`src/rtl/motor_drive_pwm_pkg.sv`:
```
// Shared definitions for the line-follower drive path: steering codes,
// drive FSM state encodings and default duty/timing levels.
package motor_drive_pwm_pkg;

  // Steering codes {turn[1:0], severity[1:0]}
  localparam logic [3:0] CODE_PROCEED      = 4'b0000;
  localparam logic [3:0] CODE_VEER_LEFT    = 4'b0101;
  localparam logic [3:0] CODE_HARD_LEFT    = 4'b0110;
  localparam logic [3:0] CODE_NINETY_LEFT  = 4'b0111;
  localparam logic [3:0] CODE_VEER_RIGHT   = 4'b1001;
  localparam logic [3:0] CODE_HARD_RIGHT   = 4'b1010;
  localparam logic [3:0] CODE_NINETY_RIGHT = 4'b1011;
  localparam logic [3:0] CODE_STOP         = 4'b1111;

  // Drive FSM states
  localparam logic [2:0] ST_IDLE       = 3'd0;
  localparam logic [2:0] ST_RUN        = 3'd1;
  localparam logic [2:0] ST_PIVOT_RAMP = 3'd2;
  localparam logic [2:0] ST_PIVOT      = 3'd3;
  localparam logic [2:0] ST_HALT       = 3'd4;

  // Default levels (50 MHz clock)
  localparam int DEF_PWM_PERIOD   = 1000;
  localparam int DEF_DUTY_W       = 10;
  localparam int DEF_DUTY_VEER    = 600;
  localparam int DEF_DUTY_HARD    = 250;
  localparam int DEF_RAMP_DIV     = 5000;
  localparam int DEF_RAMP_STEP    = 50;
  localparam int DEF_PIVOT_CYCLES = 25_000_000;

  // True for codes that drive both wheels forward-ish (no stop, no pivot)
  function automatic logic is_drive_code(input logic [3:0] code);
    logic hit;
    case (code)
      CODE_PROCEED, CODE_VEER_LEFT, CODE_HARD_LEFT,
      CODE_VEER_RIGHT, CODE_HARD_RIGHT: hit = 1'b1;
      default:                          hit = 1'b0;
    endcase
    return hit;
  endfunction

  // True for the two 90-degree pivot codes
  function automatic logic is_pivot_code(input logic [3:0] code);
    return (code == CODE_NINETY_LEFT) || (code == CODE_NINETY_RIGHT);
  endfunction

endpackage

```
`src/rtl/motor_drive_pwm_pwm_channel.sv`:
```
// One motor channel: saturating duty ramp toward a target, free-running PWM
// counter, and a comparator whose duty is only reloaded at counter wrap.
module pwm_channel
  import motor_drive_pwm_pkg::*;
#(
  parameter int PWM_PERIOD = DEF_PWM_PERIOD,
  parameter int DUTY_W     = DEF_DUTY_W,
  parameter int RAMP_STEP  = DEF_RAMP_STEP
) (
  input  logic              clk,
  input  logic              rst_n,
  input  logic              tick,
  input  logic              force_off,
  input  logic [DUTY_W-1:0] target,
  output logic              pwm,
  output logic              off
);

  localparam logic [DUTY_W-1:0] PERIOD_C = DUTY_W'(PWM_PERIOD);
  localparam logic [DUTY_W-1:0] LAST_C   = DUTY_W'(PWM_PERIOD - 1);
  localparam logic [DUTY_W-1:0] STEP_C   = DUTY_W'(RAMP_STEP);
  localparam logic [DUTY_W-1:0] ONE_C    = DUTY_W'(1);
  localparam logic [DUTY_W-1:0] ZERO_C   = {DUTY_W{1'b0}};

  logic [DUTY_W-1:0] cnt_r;
  logic [DUTY_W-1:0] duty_r;
  logic [DUTY_W-1:0] act_r;
  logic              pwm_r;
  logic [DUTY_W-1:0] tgt_sat_s;
  logic [DUTY_W-1:0] gap_s;
  logic [DUTY_W-1:0] duty_nxt_s;
  logic              wrap_s;

  assign wrap_s = (cnt_r == LAST_C);

  // Next ramp value: move toward the clamped target by at most one step
  always_comb begin
    tgt_sat_s  = (target > PERIOD_C) ? PERIOD_C : target;
    gap_s      = ZERO_C;
    duty_nxt_s = duty_r;
    if (tgt_sat_s > duty_r) begin
      gap_s      = tgt_sat_s - duty_r;
      duty_nxt_s = duty_r + ((gap_s < STEP_C) ? gap_s : STEP_C);
    end else begin
      gap_s      = duty_r - tgt_sat_s;
      duty_nxt_s = duty_r - ((gap_s < STEP_C) ? gap_s : STEP_C);
    end
  end

  // Free-running PWM period counter
  always_ff @(posedge clk or negedge rst_n) begin
    if (!rst_n) begin
      cnt_r <= ZERO_C;
    end else if (wrap_s) begin
      cnt_r <= ZERO_C;
    end else begin
      cnt_r <= cnt_r + ONE_C;
    end
  end

  // Duty ramp register; forced off bypasses the ramp
  always_ff @(posedge clk or negedge rst_n) begin
    if (!rst_n) begin
      duty_r <= ZERO_C;
    end else if (force_off) begin
      duty_r <= ZERO_C;
    end else if (tick) begin
      duty_r <= duty_nxt_s;
    end else begin
      duty_r <= duty_r;
    end
  end

  // Comparator: active duty reloads at wrap so no runt pulses; force_off is immediate
  always_ff @(posedge clk or negedge rst_n) begin
    if (!rst_n) begin
      act_r <= ZERO_C;
      pwm_r <= 1'b0;
    end else if (force_off) begin
      act_r <= ZERO_C;
      pwm_r <= 1'b0;
    end else begin
      if (wrap_s) begin
        act_r <= duty_r;
      end else begin
        act_r <= act_r;
      end
      pwm_r <= (cnt_r < act_r);
    end
  end

  assign pwm = pwm_r;
  // Fully de-energised: safe point for an H-bridge polarity change
  assign off = (duty_r == ZERO_C) && (act_r == ZERO_C) && !pwm_r;

endmodule

```
`src/rtl/motor_drive_pwm.sv`:
```
// Motor drive stage: decodes the registered steering code into per-wheel duty
// targets, sequences 90-degree pivots, and only flips H-bridge polarity while a
// wheel is fully de-energised.
module motor_drive_pwm
  import motor_drive_pwm_pkg::*;
#(
  parameter int PWM_PERIOD   = DEF_PWM_PERIOD,
  parameter int DUTY_W       = DEF_DUTY_W,
  parameter int DUTY_VEER    = DEF_DUTY_VEER,
  parameter int DUTY_HARD    = DEF_DUTY_HARD,
  parameter int RAMP_DIV     = DEF_RAMP_DIV,
  parameter int RAMP_STEP    = DEF_RAMP_STEP,
  parameter int PIVOT_CYCLES = DEF_PIVOT_CYCLES
) (
  input  logic       clk,
  input  logic       rst_n,
  input  logic       enable,
  input  logic [3:0] DIR,
  input  logic       Direction,
  output logic       l_pwm,
  output logic       r_pwm,
  output logic       l_fwd,
  output logic       r_fwd,
  output logic       busy
);

  localparam int PIV_W = $clog2(PIVOT_CYCLES + 1);
  localparam int DIV_W = $clog2(RAMP_DIV + 1);
  localparam logic [DUTY_W-1:0] FULL_C     = DUTY_W'(PWM_PERIOD);
  localparam logic [DUTY_W-1:0] VEER_C     = DUTY_W'(DUTY_VEER);
  localparam logic [DUTY_W-1:0] HARD_C     = DUTY_W'(DUTY_HARD);
  localparam logic [DUTY_W-1:0] ZERO_C     = {DUTY_W{1'b0}};
  localparam logic [PIV_W-1:0]  PIV_LAST_C = PIV_W'(PIVOT_CYCLES - 1);
  localparam logic [PIV_W-1:0]  PIV_ONE_C  = PIV_W'(1);
  localparam logic [DIV_W-1:0]  DIV_LAST_C = DIV_W'(RAMP_DIV - 1);
  localparam logic [DIV_W-1:0]  DIV_ONE_C  = DIV_W'(1);

  logic [3:0]        dir_r;
  logic              direction_r;
  logic [2:0]        state_r;
  logic              pivot_left_r;
  logic              busy_r;
  logic [PIV_W-1:0]  pivot_cnt_r;
  logic [DIV_W-1:0]  div_cnt_r;
  logic              l_fwd_r;
  logic              r_fwd_r;

  logic [2:0]        state_nxt_s;
  logic              pivot_left_nxt_s;
  logic [DUTY_W-1:0] l_base_s;
  logic [DUTY_W-1:0] r_base_s;
  logic [DUTY_W-1:0] l_tgt_s;
  logic [DUTY_W-1:0] r_tgt_s;
  logic              l_want_s;
  logic              r_want_s;
  logic              force_s;
  logic              tick_s;
  logic              pivot_done_s;
  logic              l_off_s;
  logic              r_off_s;

  assign tick_s       = (div_cnt_r == DIV_LAST_C);
  assign pivot_done_s = (pivot_cnt_r == PIV_LAST_C);

  // Decode and FSM next-state: base duty, desired polarity and forced-off per state
  always_comb begin
    state_nxt_s      = state_r;
    pivot_left_nxt_s = pivot_left_r;
    l_base_s         = ZERO_C;
    r_base_s         = ZERO_C;
    l_want_s         = direction_r;
    r_want_s         = direction_r;
    force_s          = 1'b0;
    if (!enable) begin
      state_nxt_s = ST_IDLE;
      force_s     = 1'b1;
    end else begin
      case (state_r)
        ST_IDLE: begin
          force_s     = 1'b1;
          state_nxt_s = ST_RUN;
        end
        ST_RUN: begin
          case (dir_r)
            CODE_PROCEED:    begin l_base_s = FULL_C; r_base_s = FULL_C; end
            CODE_VEER_LEFT:  begin l_base_s = VEER_C; r_base_s = FULL_C; end
            CODE_HARD_LEFT:  begin l_base_s = HARD_C; r_base_s = FULL_C; end
            CODE_VEER_RIGHT: begin l_base_s = FULL_C; r_base_s = VEER_C; end
            CODE_HARD_RIGHT: begin l_base_s = FULL_C; r_base_s = HARD_C; end
            CODE_NINETY_LEFT: begin
              pivot_left_nxt_s = 1'b1;
              state_nxt_s      = ST_PIVOT_RAMP;
            end
            CODE_NINETY_RIGHT: begin
              pivot_left_nxt_s = 1'b0;
              state_nxt_s      = ST_PIVOT_RAMP;
            end
            default: begin
              force_s     = 1'b1;
              state_nxt_s = ST_HALT;
            end
          endcase
        end
        ST_PIVOT_RAMP: begin
          if (l_off_s && r_off_s) begin
            state_nxt_s = ST_PIVOT;
          end else begin
            state_nxt_s = ST_PIVOT_RAMP;
          end
        end
        ST_PIVOT: begin
          if (pivot_left_r) begin
            l_want_s = ~direction_r;
          end else begin
            r_want_s = ~direction_r;
          end
          if (!pivot_done_s) begin
            l_base_s = FULL_C;
            r_base_s = FULL_C;
          end else if (l_off_s && r_off_s) begin
            state_nxt_s = ST_RUN;
          end else begin
            state_nxt_s = ST_PIVOT;
          end
        end
        ST_HALT: begin
          force_s = 1'b1;
          if (is_drive_code(dir_r) || is_pivot_code(dir_r)) begin
            state_nxt_s = ST_RUN;
          end else begin
            state_nxt_s = ST_HALT;
          end
        end
        default: begin
          force_s     = 1'b1;
          state_nxt_s = ST_IDLE;
        end
      endcase
    end
  end

  // A wheel whose polarity is still wrong ramps to zero first, then follows its base duty
  always_comb begin
    l_tgt_s = (l_fwd_r == l_want_s) ? l_base_s : ZERO_C;
    r_tgt_s = (r_fwd_r == r_want_s) ? r_base_s : ZERO_C;
  end

  // Capture steering code and travel direction once
  always_ff @(posedge clk or negedge rst_n) begin
    if (!rst_n) begin
      dir_r       <= CODE_PROCEED;
      direction_r <= 1'b1;
    end else begin
      dir_r       <= DIR;
      direction_r <= Direction;
    end
  end

  // FSM state, latched pivot side and busy flag
  always_ff @(posedge clk or negedge rst_n) begin
    if (!rst_n) begin
      state_r      <= ST_IDLE;
      pivot_left_r <= 1'b0;
      busy_r       <= 1'b0;
    end else begin
      state_r      <= state_nxt_s;
      pivot_left_r <= pivot_left_nxt_s;
      busy_r       <= (state_nxt_s == ST_PIVOT_RAMP) || (state_nxt_s == ST_PIVOT);
    end
  end

  // Pivot hold timer: counts while pivoting, cleared everywhere else
  always_ff @(posedge clk or negedge rst_n) begin
    if (!rst_n) begin
      pivot_cnt_r <= {PIV_W{1'b0}};
    end else if ((state_r == ST_PIVOT) && enable) begin
      if (!pivot_done_s) begin
        pivot_cnt_r <= pivot_cnt_r + PIV_ONE_C;
      end else begin
        pivot_cnt_r <= pivot_cnt_r;
      end
    end else begin
      pivot_cnt_r <= {PIV_W{1'b0}};
    end
  end

  // Ramp step divider shared by both wheels
  always_ff @(posedge clk or negedge rst_n) begin
    if (!rst_n) begin
      div_cnt_r <= {DIV_W{1'b0}};
    end else if (tick_s) begin
      div_cnt_r <= {DIV_W{1'b0}};
    end else begin
      div_cnt_r <= div_cnt_r + DIV_ONE_C;
    end
  end

  // H-bridge polarity follows the desired value only while that wheel is off
  always_ff @(posedge clk or negedge rst_n) begin
    if (!rst_n) begin
      l_fwd_r <= 1'b1;
      r_fwd_r <= 1'b1;
    end else begin
      l_fwd_r <= l_off_s ? l_want_s : l_fwd_r;
      r_fwd_r <= r_off_s ? r_want_s : r_fwd_r;
    end
  end

  pwm_channel #(
    .PWM_PERIOD(PWM_PERIOD),
    .DUTY_W    (DUTY_W),
    .RAMP_STEP (RAMP_STEP)
  ) u_left (
    .clk      (clk),
    .rst_n    (rst_n),
    .tick     (tick_s),
    .force_off(force_s),
    .target   (l_tgt_s),
    .pwm      (l_pwm),
    .off      (l_off_s)
  );

  pwm_channel #(
    .PWM_PERIOD(PWM_PERIOD),
    .DUTY_W    (DUTY_W),
    .RAMP_STEP (RAMP_STEP)
  ) u_right (
    .clk      (clk),
    .rst_n    (rst_n),
    .tick     (tick_s),
    .force_off(force_s),
    .target   (r_tgt_s),
    .pwm      (r_pwm),
    .off      (r_off_s)
  );

  assign l_fwd = l_fwd_r;
  assign r_fwd = r_fwd_r;
  assign busy  = busy_r;

endmodule
```
`config.mk`:
```
export PLATFORM = asap7
export DESIGN_NAME = motor_drive_pwm
export DESIGN_NICKNAME = d
export VERILOG_FILES = /design/src/rtl/motor_drive_pwm_pkg.sv /design/src/rtl/motor_drive_pwm_pwm_channel.sv /design/src/rtl/motor_drive_pwm.sv
export SDC_FILE = /design/constraint.sdc
export NUM_CORES = 1
export LEC_CHECK = 0
export BUFFER_PORTS_ARGS = -buffer_cell BUFx3_ASAP7_75t_R
export CORE_MARGIN = 1.5
export CORE_UTILIZATION = 60
export CORNER = WC
export CTS_BUF_LIST = BUFx16f_ASAP7_75t_R
export DETAILED_ROUTE_END_ITERATION = 10
export HOLD_SLACK_MARGIN = 15.0
export PLACE_DENSITY = 0.79
export SYNTH_ARGS = -nofsm -noshare
export SYNTH_HDL_FRONTEND = slang
export SYNTH_SLANG_ARGS = --single-unit
```
`constraint.sdc`:
```
# times in ps, capacitances in fF
create_clock -name clk -period 1440 [get_ports clk]
set_input_delay 0 -clock clk [delete_from_list [all_inputs] [get_ports clk]]
set_output_delay 0 -clock clk [all_outputs]
set_load 0.5 [all_outputs]
```
==> results.yml, run 1 <==
timing:
  slew_headroom: 0.0813
  rsz0062_at_grt: "no"
  layout_setup_ws_ps: 82.3
  period_needed_ps: 1358
  setup_violations: 0
  maxClockFrequency_mhz: 737
  final-hold-violation-count: 2
  worst_pin_slew_ps: 294
  holdWs_ps: -1.32
  fin_tns_setup_ps: 0
  slew_viol_final: 0
  fin_crit_sh: 0.943
  fin_skew_ps: 8.22
global_routing:
  grt_max_degree: 79
  grt.total_usage: 0.0925
  grt_pass1_wl_um: 3940
  grt_pass1_vias: 8003
  grt_overflow_total: 0
routing:
  routed_wl_um: 2460
  avgRoutedWirePerCell_um: 2.11
  drt-initial-drc-count: 266
  drc: 0
  num_vias: 9222
  ant_nets: 0
  viasPerCell: 7.92
  dr.pass1.iters: 4
critical_path:
  crit_fanout: 9
  worstReg2RegStart: "busy"
  r2r_cells: 26
  required_ps: 1474
  worst-setup-path-type: "reg2reg"
  setup.worst_path.start: "busy"
  end_kind: "flop"
  max_stage_delay_ps: 132
  startpoint_type: "flop"
  cpLargestDelayFamily: "simple AND/OR/NAND/NOR gates"
  worstPathArrival_ps: 1392
  critPathBufInv: 2
  slowest_stage: "DFFASRHQNx1"
  crit_cells: 26
placed_design:
  dp_hpwl_um: 1830
  numPortBuffers: 12
  placed_cell_area_um2: 135
  place_inst: 1124
  gp_congestion: 0.609
  place_ws_ps: 96.9
floorplanning:
  rows: 54
  die-area_um2: 316
  start_util: 0.609
  die_x_um: 17.8
  die_h_um: 17.8
  boundaryPins: 13
  core_um2: 215
clock_network:
  cts_tree: "built"
  cts_buffers: 9
  cts_resized: 0
  clkTransAtPathRegs_ps: 19
  root_buffer: "BUFx16f"
  cts_num_sinks: 111
  cts_setup_buffers: 0
  clk_path_buf_depth: 2
  h-tree-depth: 3
  clock_latency_ps: 72
  postCtsHoldBufs: 24
synthesis:
  ys_seq_area_frac: 0.321
  yosys.area.top_type: "DFFASRHQNx1"
  synth_area_um2: 131
  yosys-top-cells-area: "DFFASRHQNx1, XNOR2x2, NAND2x1, AND2x2, AND3x1"
  syn-instance-count: 960
  ys_types: 42
  yosysWarnings: 1
  syn_area_per_cell_um2: 0.136
  synth_top_area_share: 0.321
  synth_seq_cells: 111
power:
  p_leak_nw: 1720
  p_per_area_nw_per_um2: 1160
  irDropWorstVdd_mv: 0.734
layout:
  stdcell_area_um2: 140
  diodes: 0
  stdcell_count: 1164
  nNetsFinal: 1065
  syn_to_final_growth_pct: 6.97
  final_cell_mix: "DFFASRHQNx1, TIEHIx1, NAND2x1, INVx1, AND2x2"
  layout-drive-gt1-share: 0.338
run:
  drv_cap: 0
run_status:
  status: "complete, but fails checks"
  violations: "negative hold slack"
worst_hold_path:
  hp-class: "in2async"
[cell type report]
cell class / instances / area, µm²
Multi-Input combinational cell: 700 / 79.7
Fill cell: 1094 / 74.9
Sequential cell: 111 / 42.1
Tie cell: 111 / 4.86
Timing Repair Buffer: 43 / 3.38
Inverter: 75 / 3.28
Tap cell: 108 / 3.15
Clock buffer: 9 / 2.89
Clock inverter: 7 / 0.700
[power breakdown]
group          internal, mW  switching (mW)  leakage (nW)
Sequential           0.0433         0.00123           217
Combinational        0.0269          0.0275          1430
Clock                0.0350          0.0270          70.5
[per-stage QoR]
| step | power (mW) | hold slack (ps) | utilization |
|---|---|---|---|
| floorplan | 0.0945 | -42.8 | - |
| global placement | 0.0995 | 4.61 | 0.627 |
| detailed placement | 0.0998 | 4.72 | 0.627 |
| CTS | 0.162 | 25.6 | 0.651 |
| global route | 0.167 | 16.2 | 0.651 |
| finish | 0.163 | -1.32 | 0.651 |
[worst register-to-register path: cells and delay by family (launching register included)]
| kind | cells | stage delay [ps] |
|---|---|---|
| AND/OR/NAND/NOR | 11 | 562 |
| AO/OA/AOI/OAI | 7 | 310 |
| adder cells (fa/ha/maj) | 4 | 183 |
| flip-flops | 1 | 132 |
| XOR/XNOR | 2 | 80 |
| buffers and inverters | 2 | 58 |
[routing by layer]
| layer | GRT usage | routed length [µm] | vias to the layer above |
|---|---|---|---|
| M1 | - | - | 3399 |
| M2 | 0.235 | 959 | 5239 |
| M3 | 0.186 | 1230 | 547 |
| M4 | 0.0131 | 237 | 33 |
| M5 | 0.0157 | 29 | 2 |
| M6 | 0 | 0 | 2 |
| M7 | 0 | 0 | - |
[path summary, 6_finish.rpt]
check                                    end  slack (ps)
setup / recovery           u_right.duty_r[6]          82
hold / removal               u_left.act_r[3]          -1
setup reg to reg           u_right.duty_r[6]          82
hold reg to reg                 div_cnt_r[0]          85
max in group asynchronous        direction_r        1272
min in group clk                  state_r[0]          29
[cell usage after synthesis, drive strengths merged]
cell,n
OAI21,22
AO21,51
OR2,29
OA211,45
AND2,70
TIEHI,1
NOR2,17
AND3,61
NOR3,9
AO22,2
NAND3,7
AO32,4
MAJ,21
INV,75
OR4,12
DFFASRHQN,111
OA21,23
AOI21,8
AND5,10
OR5,10
XOR2,26
OA31,3
OA22,7
BUF,73
AO221,8
OAI22,4
AND4,28
XNOR2,63
OR3,41
AO211,5
FA,6
AO31,8
OA222,2
NAND2,81
AOI211,7
AOI22,5
AOI221,5
[state kept, by name, indices dropped and copies added, names as in the netlist]
register	count
r_fwd	1
l_fwd	1
u_right.duty_r	10
u_left.pwm	1
busy	1
pivot_cnt_r	25
u_left.cnt_r	10
state_r	2
u_right.pwm	1
dir_r	4
direction_r	1
pivot_left_r	1
u_left.act_r	10
u_left.duty_r	10
u_right.cnt_r	10
div_cnt_r	13
u_right.act_r	10
[logic make-up after synthesis]
group | after synthesis | share of synthesized area
AO/OA/AOI/OAI | 209 | 0.199
XOR/XNOR | 89 | 0.110
adder cells (fa/ha/maj) | 27 | 0.0304
buffers and inverters | 148 | 0.0694
flip-flops | 111 | 0.321
other | 1 | 0.000334
AND/OR/NAND/NOR | 375 | 0.269
Note: power is estimated with default switching activity, not from simulation.
==> run 2, diff against run 1 <==
==> constraint.sdc (replaced) <==
# times in ps, capacitances in fF
create_clock -name clk -period 1440 [get_ports clk]
set_input_delay 144 -clock clk [delete_from_list [all_inputs] [get_ports clk]]
set_output_delay 144 -clock clk [all_outputs]
set_load 0.5 [all_outputs]
==> run 2 against run 1 <==
Compared with the run above: the run now ends clean; register-to-register slack about the same; cell area decreased by 1.1%; clock power grew 4.2%; die area unchanged; first-iteration DRC count rose by 3.8%; global-route usage is 0.31 points lower; combinational power fell by 2%; setup slack improved by 0.29 ps; count of clock-buffer cells in the layout did not move; critical path depth unchanged.
==> results.yml, run 2 (same netlist as run 1, synthesis figures left out) <==
routing:
  drc: 0
  m3_length_um: 1170
  num_vias: 8897
  ant_nets: 0
  route.layer.m2.wl_um: 944
  viasPerCell: 7.80
  dr.pass1.iters: 4
  avgRoutedWirePerCell_um: 2.07
  routed_wl_um: 2360
  dr_wl_m4_um: 219
  drt-initial-drc-count: 276
clock_network:
  root_buffer: "BUFx16f"
  h-tree-depth: 3
  cts_num_sinks: 111
  clk_path_buf_depth: 2
  clock_latency_ps: 70
  cts_setup_buffers: 0
  cts_buffers: 9
  clkTransAtPathRegs_ps: 19
  cts_resized: 0
  cts_tree: "built"
  postCtsHoldBufs: 0
floorplanning:
  core_um2: 215
  boundaryPins: 13
  start_util: 0.609
  die_x_um: 17.8
  die_h_um: 17.8
  rows: 54
  die-area_um2: 316
timing:
  slew_viol_final: 0
  period_needed_ps: 1357
  fin_skew_ps: 7.16
  final-hold-violation-count: 0
  fin_crit_sh: 0.943
  fin_tns_setup_ps: 0
  maxClockFrequency_mhz: 737
  setup_violations: 0
  slew_headroom: 0.250
  rsz0062_at_grt: "no"
  worst_pin_slew_ps: 240
critical_path:
  worst_path_most_repeated_cell: "FAx1"
  critPathBufInv: 2
  required_ps: 1475
  worstPathArrival_ps: 1392
  slowest_stage: "DFFASRHQNx1"
  r2r-end: "u_right.duty_r[6]"
  worstReg2RegStart: "busy"
  worstSetupEndpoint: "u_right.duty_r[6]"
  cpLargestDelayFamily: "simple AND/OR/NAND/NOR gates"
  max_stage_delay_ps: 127
  crit_fanout: 9
  worst-setup-path-type: "reg2reg"
  r2r_cells: 26
  crit_cells: 26
  end_kind: "flop"
  startpoint_type: "flop"
  r2r_slack_ps: 83
  setup.worst_path.start: "busy"
placed_design:
  gp_congestion: 0.595
  numPortBuffers: 12
  dp_hpwl_um: 1770
layout:
  layout-drive-gt1-share: 0.325
  largest_reg_flops: 25
  diodes: 0
  final_cell_mix: "DFFASRHQNx1, TIEHIx1, NAND2x1, INVx1, AND2x2"
  fillCellCount: 1122
  regMostFlops: "pivot_cnt_r"
  utilization: 0.644
  nNetsFinal: 1041
  syn_to_final_growth_pct: 5.75
  largestRegisters: "pivot_cnt_r x25, div_cnt_r x13"
power:
  p_leak_nw: 1700
  p_per_area_nw_per_um2: 1180
  irDropWorstVdd_mv: 0.627
run_status:
  status: "finished clean"
run:
  drv_cap: 0
global_routing:
  grt_max_degree: 78
  grt_pass1_vias: 7712
  grt.total_usage: 0.0893
  grt_overflow_total: 0
  grt_pass1_wl_um: 3830
worst_hold_path:
  hp-class: "in2reg"
==> run 2: worst min-delay path by stage <==
stage	from	endpoint	cells past startpoint
final	DIR[1]	dir_r[1]	1
after global placement	div_cnt_r[0]	div_cnt_r[0]	0
after global routing	DIR[1]	dir_r[1]	1
after detailed placement	div_cnt_r[0]	div_cnt_r[0]	0
after CTS	DIR[1]	dir_r[1]	1
after floorplan	div_cnt_r[0]	div_cnt_r[0]	0
==> run 2: metal layers <==
| metal | vias up | GRT usage | share of wire |
|---|---|---|---|
| M3 | 492 | 0.177 | 0.50 |
| M6 | 0 | 0 | 0 |
| M5 | 0 | 0.0130 | 0.0093 |
| M1 | 3351 | - | - |
| M2 | 5033 | 0.232 | 0.40 |
| M7 | - | 0 | 0 |
| M4 | 21 | 0.0137 | 0.093 |
==> run 2: report_power, final <==
group / switching [mW] / internal (mW) / leakage [nW]
Combinational: 0.0270 / 0.0262 / 1400
Clock: 0.0287 / 0.0359 / 74.9
Sequential: 0.00124 / 0.0432 / 217
Total: 0.0570 / 0.105 / 1700
==> run 2: metrics by stage <==
stage | std cells | setup WS (ps) | power, mW | hold WS [ps] | area, µm²
floorplan | 1070 | 114 | 0.0945 | 79.9 | 136
global placement | 1124 | 72.6 | 0.0995 | 83.0 | 135
detailed placement | 1124 | 62.7 | 0.0995 | 85.9 | 135
CTS | 1140 | 90.0 | 0.164 | 71.0 | 138
global route | 1140 | 30.2 | 0.169 | 70.3 | 138
finish | 1140 | 82.6 | 0.164 | 74.6 | 138
==> run 2: final cells by class <==
cell class,count,area [µm²],area share
Clock buffer,9,2.89,0.0209
Clock inverter,7,0.889,0.00643
Inverter,75,3.28,0.0237
Multi-Input combinational cell,700,79.7,0.576
Sequential cell,111,42.1,0.304
Tap cell,108,3.15,0.0228
Tie cell,111,4.86,0.0351
Timing Repair Buffer,19,1.59,0.0115
